$ cat src/rtl/simon_pkg.sv
// Shared defaults, types and helpers for the SIMON 128/256 output serializer.
package simon_pkg;

  localparam int SIMON_N   = 64;
  localparam int SIMON_W   = 32;
  localparam int SIMON_D   = 2;
  localparam int SIMON_WPB = (2 * SIMON_N) / SIMON_W;

  typedef logic [1:0][SIMON_N-1:0] simon_block_t;

  typedef enum logic {
    IDLE = 1'b0,
    SEND = 1'b1
  } ser_state_e;

  // Pointer/index width that stays legal when only one slot exists.
  function automatic int clog2_min1(input int value);
    return (value > 1) ? $clog2(value) : 1;
  endfunction

endpackage

$ cat src/rtl/simon_block_fifo.sv
// Circular D-entry buffer of cipher blocks; the head entry stays in place until popped.
module simon_block_fifo
  import simon_pkg::*;
#(
  parameter int BW = 2 * SIMON_N,
  parameter int D  = SIMON_D
) (
  input  logic          clk,
  input  logic          nR,
  input  logic          push,
  input  logic [BW-1:0] push_data,
  input  logic          pop,
  output logic [BW-1:0] head_data,
  output logic          empty,
  output logic          full
);

  localparam int PTR_W = clog2_min1(D);
  localparam int CNT_W = $clog2(D + 1);

  logic [BW-1:0]    mem [D];
  logic [PTR_W-1:0] head;
  logic [PTR_W-1:0] tail;
  logic [CNT_W-1:0] count;
  logic             push_ok;
  logic             pop_ok;

  function automatic logic [PTR_W-1:0] ptr_inc(input logic [PTR_W-1:0] ptr);
    return (ptr == PTR_W'(D - 1)) ? '0 : ptr + 1'b1;
  endfunction

  assign push_ok = push & ~full;
  assign pop_ok  = pop & ~empty;

  always_ff @(posedge clk) begin
    if (push_ok) begin
      mem[tail] <= push_data;
    end
  end

  // A simultaneous push and pop moves both pointers and leaves the count alone.
  always_ff @(posedge clk or negedge nR) begin
    if (!nR) begin
      head  <= '0;
      tail  <= '0;
      count <= '0;
    end else begin
      if (push_ok) begin
        tail <= ptr_inc(tail);
      end
      if (pop_ok) begin
        head <= ptr_inc(head);
      end
      case ({push_ok, pop_ok})
        2'b10:   count <= count + 1'b1;
        2'b01:   count <= count - 1'b1;
        default: count <= count;
      endcase
    end
  end

  assign head_data = mem[head];
  assign empty     = (count == '0);
  assign full      = (count == CNT_W'(D));

endmodule

$ cat src/rtl/simon_block_serializer.sv
// Captures SIMON result blocks into a small buffer and streams them as W-bit words, MSW first.
// Define SIMON_SER_PARITY_EN to add the registered even-parity output wordPar.
module simon_block_serializer
  import simon_pkg::*;
#(
  parameter int N = SIMON_N,
  parameter int W = SIMON_W,
  parameter int D = SIMON_D
) (
  input  logic              clk,
  input  logic              nR,
  input  logic              doneData,
  input  logic [1:0][N-1:0] outData,
  output logic              readData,
  output logic [W-1:0]      wordOut,
  output logic              wordValid,
  input  logic              wordReady,
  output logic              wordLast,
`ifdef SIMON_SER_PARITY_EN
  output logic              wordPar,
`endif
  output logic              empty,
  output logic              full
);

  localparam int BW    = 2 * N;
  localparam int WPB   = BW / W;
  localparam int IDX_W = clog2_min1(WPB);

  ser_state_e       state;
  ser_state_e       next_state;
  logic             capture;
  logic             load;
  logic             advance;
  logic             pop;
  logic             last_word;
  logic [BW-1:0]    head_block;
  logic [BW-1:0]    shift_q;
  logic [BW-1:0]    shift_next;
  logic [IDX_W-1:0] idx_q;

  // The readData cycle masks doneData so a block is never taken twice.
  assign capture = doneData & ~readData & ~full;

  always_ff @(posedge clk or negedge nR) begin
    if (!nR) begin
      readData <= 1'b0;
    end else begin
      readData <= capture;
    end
  end

  simon_block_fifo #(
    .BW(BW),
    .D (D)
  ) u_fifo (
    .clk      (clk),
    .nR       (nR),
    .push     (capture),
    .push_data(outData),
    .pop      (pop),
    .head_data(head_block),
    .empty    (empty),
    .full     (full)
  );

  assign last_word = (idx_q == IDX_W'(WPB - 1));

  always_ff @(posedge clk or negedge nR) begin
    if (!nR) begin
      state <= IDLE;
    end else begin
      state <= next_state;
    end
  end

  always_comb begin
    next_state = state;
    case (state)
      IDLE:    if (!empty) next_state = SEND;
      SEND:    if (wordReady && last_word) next_state = IDLE;
      default: next_state = IDLE;
    endcase
  end

  always_comb begin
    wordValid = 1'b0;
    wordLast  = 1'b0;
    load      = 1'b0;
    advance   = 1'b0;
    pop       = 1'b0;
    case (state)
      IDLE: load = ~empty;
      SEND: begin
        wordValid = 1'b1;
        wordLast  = last_word;
        if (wordReady) begin
          pop     = last_word;
          advance = ~last_word;
        end
      end
      default: ;
    endcase
  end

  // The head block is copied out on load; the buffer slot is freed only after its last word.
  assign shift_next = shift_q << W;

  always_ff @(posedge clk or negedge nR) begin
    if (!nR) begin
      shift_q <= '0;
      idx_q   <= '0;
    end else if (load) begin
      shift_q <= head_block;
      idx_q   <= '0;
    end else if (advance) begin
      shift_q <= shift_next;
      idx_q   <= idx_q + 1'b1;
    end
  end

  assign wordOut = shift_q[BW-1 -: W];

`ifdef SIMON_SER_PARITY_EN
  always_ff @(posedge clk or negedge nR) begin
    if (!nR) begin
      wordPar <= 1'b0;
    end else if (load) begin
      wordPar <= ^head_block[BW-1 -: W];
    end else if (advance) begin
      wordPar <= ^shift_next[BW-1 -: W];
    end
  end
`endif

endmodule

$ cat config.mk
export PLATFORM = asap7
export DESIGN_NAME = simon_block_serializer
export DESIGN_NICKNAME = d
export VERILOG_FILES = /design/src/rtl/simon_pkg.sv /design/src/rtl/simon_block_fifo.sv /design/src/rtl/simon_block_serializer.sv
export SDC_FILE = /design/constraint.sdc
export NUM_CORES = 1
export LEC_CHECK = 0
export ABC_AREA = 1
export BUFFER_PORTS_ARGS = -buffer_cell BUFx2_ASAP7_75t_R
export CAP_MARGIN = 30
export CORE_MARGIN = 1.5
export CORE_UTILIZATION = 45
export CORNER = TC
export CTS_CLUSTER_DIAMETER = 50
export DETAILED_ROUTE_END_ITERATION = 12
export GPL_TIMING_DRIVEN = 0
export PLACE_DENSITY = 0.66
export SETUP_SLACK_MARGIN = 40.0
export SLEW_MARGIN = 20
export SYNTH_ARGS = -nofsm -noshare
export SYNTH_HDL_FRONTEND = slang
export SYNTH_SLANG_ARGS = --single-unit
$ cat constraint.sdc
# times in ps, capacitances in fF
create_clock -name clk -period 270 [get_ports clk]
set_input_delay 54 -clock clk [delete_from_list [all_inputs] [get_ports clk]]
set_output_delay 54 -clock clk [all_outputs]
set_load 1 [all_outputs]
# --- After elaboration in Yosys (flattened, before gate mapping) ---
# Memories as Yosys holds them, arrays and structs flattened.
# Index checks and enable logic that the tools add are counted.
classes:
  bitwise_logic: 9
  n_reduce_logical: 4
  eq_ne: 4
  add_sub_neg: 5
  muxes: 19
ops:
  columns: ["cell", "count"]
  rows:
  - ["128-bit 2-to-1 mux", 2]
  - ["1-bit 2-to-1 mux", 13]
  - ["2-bit == test (second input constant)", 3]
  - ["1-bit NOT", 5]
  - ["2-bit by 1-bit adder with 2-bit output (second input constant)", 2]
  - ["1-bit AND", 4]
  - ["2-bit 2-to-1 mux", 2]
  - ["2-bit case mux with 2 select lines", 1]
  - ["2-bit nonzero test", 2]
  - ["1-bit adder (second input constant)", 2]
  - ["2-bit by 1-bit == test with 1-bit output (second input constant)", 1]
  - ["2-bit logical NOT", 1]
  - ["1-bit case mux with 2 select lines", 1]
  - ["2-bit by 1-bit subtractor with 2-bit output (second input constant)", 1]
  - ["1-bit logical AND", 1]
word_totals:
  register_bits: 136
  memories: 1
  ramBits: 256
  elab_cells: 49
memory_table:
  columns: ["name", "words", "width", "rd", "rd_ports_with_merged_regs", "write_ports", "line_no", "source"]
  rows:
  - ["u_fifo.mem", 2, 128, 1, 0, 1, "simon_block_fifo.sv:21", "logic [BW-1:0] mem [D];"]

# --- Logic depth before layout (Yosys ltp) ---
# Gate-level depths: netlist of the first run.
depth:
  ltp_word: 6
  ltp_mapped: 8

# --- Cells and area by module ---
# From an unflattened synthesis of the first run, not the netlist that was laid out.
hier_totals:
  hier_cells: 2650
  area_unflattened_um2: 333.488
by_module_without_submodules:
  columns: ["module", "area_each_um2", "n_inst", "cells_each"]
  rows:
  - ["simon_block_fifo", 215.959, 1, 1703]
  - ["simon_block_serializer", 117.529, 1, 947]

# --- Least setup slack after synthesis of the first run ---
# Ideal clock, no wire load.
synth_path:
  path_type: "register to register"
  startpoint: "register u_fifo.count[0]"
  endpoint: "register shift_q[30]"
  t_required_ps: 241.6
  setup_slack_ps: 1.3
  stages_incl_launch_ff: 7
  t_arrival_ps: 240.3
  setup_time_ps: 28.4
  path_cell_list: "DFFASRHQNx1 NAND2x2 NAND2x2 BUFx3 BUFx3 BUFx3 OAI22x1"
synth_between:
  elab_chain_len: 4
  word_cells_on_any_way: 5
  cone_classes: "2 x mux; 1 x bitwise; 2 x reduce/logical"
synth_lines:
  columns: ["item", "line_no", "source"]
  rows:
  - ["from (decl)", "simon_block_fifo.sv:24", "logic [CNT_W-1:0] count;"]
  - ["from (signal assigned)", "simon_block_fifo.sv:55", "2'b10: count <= count + 1'b1;"]
  - ["from (signal assigned)", "simon_block_fifo.sv:56", "2'b01: count <= count - 1'b1;"]
  - ["from (signal assigned)", "simon_block_fifo.sv:57", "default: count <= count;"]
  - ["2-bit logical NOT *", "simon_block_fifo.sv:63", "assign empty = (count == '0);"]
  - ["1-bit NOT *", "simon_block_serializer.sv:93", "IDLE: load = ~empty;"]
  - ["1-bit 2-to-1 mux *", "simon_block_serializer.sv:92", "case (state)"]
  - ["128-bit 2-to-1 mux / 2-bit nonzero test (equally long branches)", null, null]
  - ["to (signal assigned)", "simon_block_serializer.sv:114", "shift_q <= head_block;"]
  - ["to (signal assigned)", "simon_block_serializer.sv:117", "shift_q <= shift_next;"]
  - ["to (decl)", "simon_block_serializer.sv:38", "logic [BW-1:0] shift_q;"]
# Every way passes the cells marked *; elsewhere a longest branch is shown, timed or not.
# A chain may end at the register's enable or synchronous reset.

# --- Worst setup path after layout of the first run ---
layout_path:
  startpoint: "register u_fifo.count[1]"
  endpoint: "memory u_fifo.mem[1][100] (netlist name)"
layout_between:
  elab_chain_len: 6
layout_lines:
  columns: ["item", "line_no", "source"]
  rows:
  - ["2-bit == test *", "simon_block_fifo.sv:64", "assign full = (count == CNT_W'(D));"]
  - ["1-bit NOT *", "simon_block_fifo.sv:32, simon_block_serializer.sv:43", null]
  - ["1-bit AND", "simon_block_serializer.sv:43", "assign capture = doneData & ~readData & ~full;"]
  - ["1-bit AND *", "simon_block_fifo.sv:32", "assign push_ok = push & ~full;"]
  - ["1-bit 2-to-1 mux *", "simon_block_fifo.sv:36", "if (push_ok) begin"]
  - ["1-bit 2-to-1 mux (implied by the code) *", "simon_block_fifo.sv:37", "mem[tail] <= push_data;"]
  - ["to (decl)", "simon_block_fifo.sv:21", null]
# Marks and branches as above.

==> results.md, run 1 <==
* Status: finished with violations
* Failing checks: setup timing
* Slowest stage delay, CP at 79 ps
* FF-to-FF End: u_fifo.mem[1][100]
* Final Cell Area at 374 um2
* I/O Buffers at 168
* Min-delay src: outData[85]
* IO Pins at 169
* Register area share after synthesis at 0.478
* FF-to-FF path depth at 10
* Fin nets at 2734
* Yosys top cell by area: DFFHQNx1
* Xor/xnor cell area share of the yosys netlist at 0.00121
* Initial Util at 0.454
* Wirelength per Cell at 2.53 um
* CTS Buf Count at 23
* Final setup viols at 387
* First-pass GRT wire length at 10200 um
* Distinct cells, synth at 31
* Data required time at the worst endpoint at 353 ps
* Global route overflow at 0
* Synthesized-area fraction occupied by adder cells at 0
* Later-pin clock latency in the skew report at 95 ps
* Lkg Pwr at 0.360 uW
* Vias in the first global route at 18000
* Count leader, synth: NOR2x1
* Achievable Freq at 3300 MHz
* Crit-path cells: INVx3 > NAND2x2 > BUFx6f > NAND2x2 > NOR2x2 > BUFx6f > BUFx6f > BUFx12f > BUFx12f > AO21x1
* Die Area at 741 um2
* Fin crit share at 1.12
* RSZ-0062 raised after global routing: yes
* Ys flop type: DFFHQNx1
* Simple-gate share of the synthesized area at 0.253
* Crit. End Element: flop
* CP Max Fanout at 10
* Class of the worst hold path: primary input to flop
* Top post-synthesis cells by area: DFFHQNx1, DFFASRHQNx1, NOR2x1
* Main combinational cell family by area after synthesis: simple AND/OR/NAND/NOR gates
* Placed cell areas at 304 um2
* Most frequent cell on the critical path: BUFx6f
* Antenna-violating nets left at 0
* Avg Cell Area, Syn at 0.143 um2
* Clk pin slew, worst setup/hold paths at 18 ps
* R2r startpoint: u_fifo.count[1]
* Max Cap Violations at 0
* Die Span Y at 27.2 um
* Largest net degree at the start of global routing at 55
* Rows at 89
* Worst Max-Slew Pin Slew at 153 ps
* H-tree lvl count at 1
* DRT iter0 DRCs at 322
* Min Clock Period, post-route at 303 ps
* Worst-case hold path end point: u_fifo.mem[1][85]
* Clk root buf: BUFx8
* Compound-Gate Fraction of Synth Area at 0.179
* Via/cell ratio at 6.91
* Gr usage total at 0.111
* Final GP Congestion at 0.572
* CTS tree: done
* Setup CP Type: flop to flop
* Worst Path Arrival at 386 ps
* Core Box Area at 581 um2
* Delay-heaviest family, CP: buffers and inverters
* Chip Width at 27.2 um
* Yosys Warn Count at 1
* Post-route setup TNS at -6181 ps
* Maximum vdd drop at 9.27 mV
* Final Total Pwr at 11000 uW
* Final hold viol count at 0
* Ratio of cells with drive above 1 in the final layout at 0.488
* Number of fill cells in the layout at 2783
* Detail Placement HPWL at 4670 um
* Setup WS post-layout at -33.2 ps
* Clock Skew at 10.9 ps
* Fin. max-slew vios at 0
* Commonest cells post-synth: NOR2x1, AO21x1, DFFHQNx1
* Residual DRC at 0
* Slowest CP cell: DFFASRHQNx1
* Flops & latches, synth at 392
* R2r setup slk at -33 ps
* # diodes at 0
* Drt pass-1 iters at 4
* Async set or reset register ratio after synthesis at 0.347
* Area share of the largest cell type after synthesis at 0.283
* Worst path bufs/invs at 6
* Sinks on Clock Net at 392
* Cell Area, Synth at 264 um2
* Gate Count Post-Synth at 1845
* DR vias at 19300
* Crit start category: flop
* CTS Buffer Depth at 3
* Total wire length at 7060 um
* Hold Path Stages at 3
* Max_slew headroom at 0.522
* Area grow syn2layout at 41.5%
* PD cells at 29300 nW/um2
[layer usage]
metal  part of all wire  GRT usage  wire length (um)
M4                0.083     0.0218               586
M2                 0.36      0.247              2560
M5                0.027     0.0204               193
M6                    0          0                 0
M3                 0.53      0.246              3730
M7                    0          0                 0
[cell families after synthesis]
| logic type | count (synthesis) |
|---|---|
| flip-flops | 392 |
| AO/OA/AOI/OAI | 477 |
| buffers and inverters | 236 |
| AND/OR/NAND/NOR | 737 |
| other | 1 |
| XOR/XNOR | 2 |
[worst reg2reg max path, stage by stage (launching register included)]
cell and delay (ps):
DFFASRHQNx1 79, INVx3 18, NAND2x2 13, BUFx6f 19
NAND2x2 14, NOR2x2 17, BUFx6f 25, BUFx6f 19
BUFx12f 20, BUFx12f 44, AO21x1 24
[cell type report]
cell class	instances	area (um2)	share of cell area
Tie cell	136	5.95	0.0159
Inverter	76	3.97	0.0106
Tap cell	178	5.19	0.0139
Timing Repair inverter	1	0.146	0.000390
Buffer	160	28.1	0.0752
Clock buffer	35	8.63	0.0231
Multi-Input combinational cell	1216	130	0.348
Sequential cell	392	126	0.338
Clock inverter	6	0.452	0.00121
Timing Repair Buffer	596	64.9	0.174
[metrics by stage]
step	cells	hold WS, ps	worst slack, ps	util
after floorplan	1980	32.8	4.55	-
after CTS	2730	0.105	-22.4	0.618
final	2796	4.27	-33.2	0.643
after detailed placement	2328	56.0	-44.2	0.523
after global placement	2326	55.6	-48.2	0.522
after global routing	2796	-0.962	-37.5	0.643
[flip-flops by register name, indices dropped and copies added, names as in the netlist]
name	cells
u_fifo.head	1
u_fifo.count	2
u_fifo.tail	1
shift_q	128
readData	1
idx_q	2
u_fifo.mem	256
state	1
[what timing repair did]
item / 4_1_cts / 5_1_grt
setup buffers: 49 / 37
endpoints found under the hold margin: 288 / 20
pin swaps: 98 / 75
endpoints found under the setup margin: 423 / 426
gates resized for setup: 304 / 213
hold buffers: 251 / 17
gates cloned: 61 / 12
[placed cells by master (no fill, tap or decap), drive strengths merged]
master,Yosys,routed
TIEHI,1,136
OA21,74,74
OR3,75,75
AND2,77,77
DFFASRHQN,136,136
BUF,160,791
AND4,1,1
OAI22,32,32
AO32,1,1
AOI21,4,4
AND3,2,2
AO21,290,290
INV,76,83
DFFHQN,256,256
AOI22,1,1
NAND2,136,136
NOR2,421,421
OAI21,75,75
NAND3,24,24
XOR2,2,2
NOR3,1,1
[power by group]
part           switching [uW]  internal (uW)
sequential                783           2990
clock                     612            668
combinational            2600           3300
total                    3990           6960
[worst max-delay path by stage]
stage,start,endpoint,slack [ps],cells after the start
final,u_fifo.count[1],u_fifo.mem[1][100],-33,10
after global placement,nR,shift_q[19],-48,1
after floorplan,u_fifo.count[0],shift_q[50],5,6
after CTS,u_fifo.count[1],shift_q[39],-22,9
after detailed placement,u_fifo.count[0],shift_q[19],-44,7
after global routing,u_fifo.count[1],u_fifo.mem[1][102],-38,10
Power figures use the tool's default switching activity.
==> run 2, diff against run 1 <==
--- a/config.mk
+++ b/config.mk
@@ -5,9 +5,8 @@
 export SDC_FILE = /design/constraint.sdc
 export NUM_CORES = 1
 export LEC_CHECK = 0
-export ABC_AREA = 1
 export BUFFER_PORTS_ARGS = -buffer_cell BUFx2_ASAP7_75t_R
-export CAP_MARGIN = 30
+export CAP_MARGIN = 5
 export CORE_MARGIN = 1.5
 export CORE_UTILIZATION = 45
 export CORNER = TC
==> run 2 against run 1 <==
  * Non-clock buffer count decreased by 32
  * Flip-flop and latch count unchanged
  * Utilization is 1.4 points higher
  * Highest routed layer unchanged
  * Clock-buffer cell count decreased by 2
  * Cell area is 7.0% lower
  * The flow still finishes with violations (setup timing)
  * Fmax rose by 4.9%
  * Synthesized area decreased by 8.9%
  * Combinational power down 14%
  * Final cell count shrank 6.2%
  * Die area fell by 8.0%
  * Worst setup slack gained 14 ps
  * Register-to-register slack gained 14 ps
  * Largest cell class is now flip-flops and latches
==> results.md, run 2 <==
* Status: finished with violations
* Failing checks: setup timing
* Max reg flops at 256
* Most frequent cell on the critical path: BUFx6f
* H-tree lvl count at 1
* Sinks on Clock Net at 392
* Residual DRC at 0
* Class of the worst hold path: primary input to flop
* Maximum vdd drop at 8.65 mV
* Max Cap Violations at 0
* Data required time at the worst endpoint at 343 ps
* Achievable Freq at 3460 MHz
* Final GP Congestion at 0.569
* Ys flop type: DFFHQNx1
* Final setup viols at 196
* Crit-path cells: BUFx6f > INVx5 > OA211x2 > BUFx6f > NOR2x2 > BUFx6f > BUFx6f > BUFx12f > AO221x1
* Final Cell Area at 348 um2
* Delay-heaviest family, CP: buffers and inverters
* Flops & latches, synth at 392
* Initial Util at 0.454
* Clk pin slew, worst setup/hold paths at 18 ps
* Crit start category: flop
* CP Max Fanout at 5
* Top layer in use: M5
* WL M2 at 2360 um
* RSZ-0062 raised after global routing: yes
* Fin nets at 2569
* CTS Buffer Depth at 3
* DRT iter0 DRCs at 495
* Commonest cells after routing, fill and taps aside: BUFx2, AO21x1, DFFHQNx1
* Hold WS at 3.40 ps
* Min Clock Period, post-route at 289 ps
* Slowest stage delay, CP at 60 ps
* Top post-synthesis cells by area: DFFHQNx1, DFFASRHQNx1, AO21x1
* Largest Register: u_fifo.mem
* Setup CP Type: flop to flop
* Die Area at 682 um2
* Largest net degree at the start of global routing at 56
* Die Span Y at 26.1 um
* Clock Skew at 8.96 ps
* Distinct cells, synth at 26
* Top flop regs: u_fifo.mem: 256 flops, shift_q: 128 flops
* Slowest CP cell: DFFASRHQNx1
* Ratio of cells with drive above 1 in the final layout at 0.476
* Worst Max-Slew Pin Slew at 167 ps
* Worst path bufs/invs at 6
* Fin crit share at 1.07
* Clk root buf: BUFx8
* Core Box Area at 529 um2
* Lkg Pwr at 0.317 uW
* M3 WL at 3300 um
* PD cells at 29200 nW/um2
* Async set or reset register ratio after synthesis at 0.347
* Cell Area, Synth at 240 um2
* First-pass GRT wire length at 9290 um
* Fin. max-slew vios at 0
* Commonest cells post-synth: AO21x1, DFFHQNx1, NOR2x1
* Placed cell areas at 284 um2
* Global route overflow at 0
* CTS tree: done
* Commonest non-fill, non-tap cell in the layout: BUFx2
* Area grow syn2layout at 44.5%
* Rows at 85
* Total wire length at 6510 um
* Gate Count Post-Synth at 1710
* Gr usage total at 0.109
* CTS Buf Count at 22
* Yosys Warn Count at 1
* Register area share after synthesis at 0.525
* # diodes at 0
* Placed Cells at 2185
* Antenna-violating nets left at 0
* IO Pins at 169
* Count leader, synth: AO21x1
* Vias in the first global route at 16600
* Worst Path Arrival at 362 ps
* Area share of the largest cell type after synthesis at 0.310
* Detail Placement HPWL at 4350 um
* Wirelength per Cell at 2.48 um
* I/O Buffers at 168
* Post-Layout Cell Count at 2623
* Chip Width at 26.1 um
* Crit. End Element: flop
* Avg Cell Area, Syn at 0.141 um2
* Yosys top cell by area: DFFHQNx1
* M4 Routed Length at 660 um
* Later-pin clock latency in the skew report at 94 ps
* Drt pass-1 iters at 6
* Number of fill cells in the layout at 2566
* DR vias at 18600
* Place WS at -33.1 ps
* Setup WS post-layout at -19.1 ps
* Final hold viol count at 0
* Via/cell ratio at 7.10
* Max_slew headroom at 0.479
-- run 2: cell types whose count changed in the layout (fill, tap and decap cells not counted), moves of 30 or more --
cell,change
AND2x2,-73
OAI22x1,-32
OA211x2,+100
AO221x1,+65
OR3x1,-75
NOR2x1,-164
BUFx12f,-43
OAI21x1,-75
AO32x1,+33
INVx1,+181
AO221x2,+30
NAND2x1,+49
OA21x2,-73
-- run 2: metrics by stage --
stage,utilization,TNS [ps],power (uW)
3_3_place_gp,0.535,-7761,7580
5_1_grt,0.657,-2967,10400
2_1_floorplan,-,0,7020
4_1_cts,0.629,-825,9730
6_report,0.657,-1498,10100
3_5_place_dp,0.537,-3060,7650
-- run 2: layout make-up --
cell class                 count  area, um2  share of cell area
tap                          170       4.96              0.0143
tie                          136       5.95              0.0171
timing repair buffer         568       58.5               0.168
buffer                       156       25.9              0.0746
clock buffer                  33       8.68              0.0250
multi-input combinational    926        106               0.306
sequential                   392        126               0.363
inverter                     235       10.5              0.0301
clock inverter                 7      0.583             0.00168
-- run 2: timing repair --
action                                 CTS  global route
setup endpoints to repair              421           421
endpoints found under the hold margin  289            23
pin swaps                               14            81
cloned                                  42            21
gates resized for setup                332           159
setup buffers                           48            35
hold buffers                           234            18
-- run 2: worst reg2reg max path, stage by stage, from the launching register on --
cell,delay (ps)
DFFASRHQNx1,60
BUFx6f,24
INVx5,7
OA211x2,37
BUFx6f,21
NOR2x2,26
BUFx6f,29
BUFx6f,20
BUFx12f,16
AO221x1,28
-- run 2: per-layer routing --
metal,track usage,vias up
M3,0.235,1247
M6,0,0
M5,0.0226,0
M2,0.254,10300
M7,0,-
M4,0.0172,165
M1,-,6925
-- run 2: kinds of logic after synthesis --
logic type,count (synthesis),synth area share
AO/OA/AOI/OAI,492,0.221
AND/OR/NAND/NOR,431,0.157
flip-flops,392,0.525
buffers and inverters,391,0.0948
XOR/XNOR,3,0.00200
other,1,0.000182
-- run 2: final timing paths --
check	start	end	slack [ps]	depth (start not counted)
worst max-delay path	state	shift_q[123]	-19	9
worst min-delay path	outData[73]	u_fifo.mem[1][73]	3	3
worst max register to register	state	shift_q[123]	-19	9
worst min register to register	shift_q[0]	shift_q[0]	68	2
max in group asynchronous	nR	shift_q[19]	153	5
min in group asynchronous	nR	shift_q[98]	10	4
-- run 2: power breakdown --
group / switching (uW) / internal (uW)
Combinational: 2150 / 2900
Sequential: 724 / 3070
Clock: 611 / 683
Total: 3490 / 6660
==> run 3, diff against run 2 <==
--- a/config.mk
+++ b/config.mk
@@ -13,6 +13,7 @@
 export CTS_CLUSTER_DIAMETER = 50
 export DETAILED_ROUTE_END_ITERATION = 12
 export GPL_TIMING_DRIVEN = 0
+export MAX_ROUTING_LAYER = M5
 export PLACE_DENSITY = 0.66
 export SETUP_SLACK_MARGIN = 40.0
 export SLEW_MARGIN = 20
==> run 3 against run 2 <==
  * The flow still finishes with violations (setup timing)
  * Critical path depth unchanged
  * Clock power hardly changed
  * Global-route usage increased by 3.2 points
  * Final cell count is essentially flat
  * Via count fell by 1.0%
  * Clock-buffer cell count stayed put
  * Hold slack worse by 1.3 ps
  * Die area unchanged
  * Critical path type unchanged
  * Largest power group unchanged
==> results.md, run 3 (synthesis results as in run 2) <==
* Sw Share at 0.343
* WL M2 at 2410 um
* DRT iter0 DRCs at 491
* Total wire length at 6460 um
* Placed cell areas at 284 um2
* Fin crit share at 1.07
* Achievable Freq at 3460 MHz
* Global route overflow at 0
* Clk pwr share at 0.127
* Max_slew headroom at 0.509
* Wirelength per Cell at 2.46 um
* Maximum vdd drop at 8.88 mV
* Class of the worst hold path: primary input to flop
* Later-pin clock latency in the skew report at 96 ps
* CTS tree: done
* M4 Routed Length at 609 um
* H-tree lvl count at 1
* Residual DRC at 0
* Gr usage total at 0.141
* Antenna-violating nets left at 0
* Sinks on Clock Net at 392
* Top flop regs: u_fifo.mem: 256 flops, shift_q: 128 flops
* Vias in the first global route at 16500
* Detail Placement HPWL at 4350 um
* Clk pin slew, worst setup/hold paths at 18 ps
* Largest net degree at the start of global routing at 56
* Failing checks: setup timing
* Internal at 6670 uW
* Largest Register: u_fifo.mem
* RSZ-0062 raised after global routing: yes
* Min Clock Period, post-route at 289 ps
* Data required time at the worst endpoint at 355 ps
* Die Span Y at 26.1 um
* PD cells at 29200 nW/um2
* Commonest cells after routing, fill and taps aside: BUFx2, AO21x1, DFFHQNx1
* Place WS at -33.2 ps
* CP Max Fanout at 5
* Post-Layout Cell Count at 2622
* # diodes at 0
* Area grow syn2layout at 44.8%
* Final setup viols at 202
* Chip Width at 26.1 um
* Commonest non-fill, non-tap cell in the layout: BUFx2
* Final GP Congestion at 0.630
* Sw Pwr at 3480 uW
* CTS Buffer Depth at 3
* Status: finished with violations
* Initial Util at 0.454
* Worst Path Arrival at 374 ps
* Ratio of cells with drive above 1 in the final layout at 0.473
* Setup WS post-layout at -19.0 ps
* Worst Max-Slew Pin Slew at 157 ps
* R2r setup slk at -19 ps
* Part of the power in combinational logic at 0.500
* Via/cell ratio at 7.04
* Fin. max-slew vios at 0
* Core Box Area at 529 um2
* Clk root buf: BUFx8
* Max reg flops at 256
* Clock Skew at 9.80 ps
* DR vias at 18400
* M3 WL at 3250 um
* Crit. End Element: flop
* Rows at 85
* Final Total Pwr at 10200 uW
* I/O Buffers at 168
* IO Pins at 169
* Final hold viol count at 0
* Fin nets at 2568
* Crit start category: flop
* Max Cap Violations at 0
* Lkg Pwr at 0.319 uW
* Drt pass-1 iters at 4
* Flop pwr share at 0.373
* Setup CP Type: flop to flop
* CTS Buf Count at 22
* Placed Cells at 2185
* First-pass GRT wire length at 9260 um
* Final Cell Area at 348 um2
* Die Area at 682 um2
==> run 3: changes by cell type in the layout (fill, tap and decap cells not counted), sizes merged <==
cell  delta
BUF      -1
==> run 3: metal layers <==
layer | vias to the layer above | share of wire | GRT usage
M1 | 6923 | - | -
M5 | 0 | 0.028 | 0.0196
M3 | 1136 | 0.50 | 0.234
M6 | 0 | 0 | -
M7 | - | 0 | -
M4 | 146 | 0.094 | 0.0175
M2 | 10200 | 0.37 | 0.255
==> run 3: cell type report <==
cell class | instances | area [um2]
Clock inverter | 7 | 0.583
Timing Repair Buffer | 567 | 59.1
Tie cell | 136 | 5.95
Sequential cell | 392 | 126
Tap cell | 170 | 4.96
Inverter | 235 | 10.5
Fill cell | 2551 | 181
Buffer | 156 | 26.2
Clock buffer | 33 | 8.68
Multi-Input combinational cell | 926 | 106
==> run 3: timing repair <==
item                                   CTS  global route
cloned                                  40            21
setup endpoints to repair              421           421
setup buffers                           42            40
endpoints found under the hold margin  289            22
hold buffers                           239            15
resized for setup                      290           213
pin swaps                               20            87
==> run 3: final timing paths <==
check	startpoint	endpoint	cells after the start
max	u_fifo.count[1]	shift_q[123]	9
min	outData[85]	u_fifo.mem[1][85]	3
max reg2reg	u_fifo.count[1]	shift_q[123]	9
min reg2reg	u_fifo.mem[1][4]	shift_q[4]	2
max in group asynchronous	nR	shift_q[19]	5
min in group asynchronous	nR	shift_q[90]	4
==> run 3: critical path, cell delays in order, from the launching register on <==
cell	delay [ps]
DFFASRHQNx1	67
BUFx6f	26
NAND2x2	12
BUFx6f	18
AND2x4	26
NOR2x2	26
BUFx6f	30
BUFx6f	21
BUFx12f	17
AO221x1	30
==> run 3: power groups by stage <==
stage	registers, uW	clock network (uW)	logic [uW]
CTS	3780	1300	4570
global placement	3830	0	3750
detailed placement	3850	0	3800
finish	3790	1290	5070
global route	3830	1340	5250
floorplan	3790	0	3220
==> run 3: stage by stage <==
stage	utilization	hold slack, ps	setup TNS [ps]
3_5_place_dp	0.537	62.5	-3074
3_3_place_gp	0.535	67.2	-7785
4_1_cts	0.626	0.0309	-732
6_report	0.658	2.11	-1433
5_1_grt	0.658	0.0851	-2355
2_1_floorplan	-	32.8	0
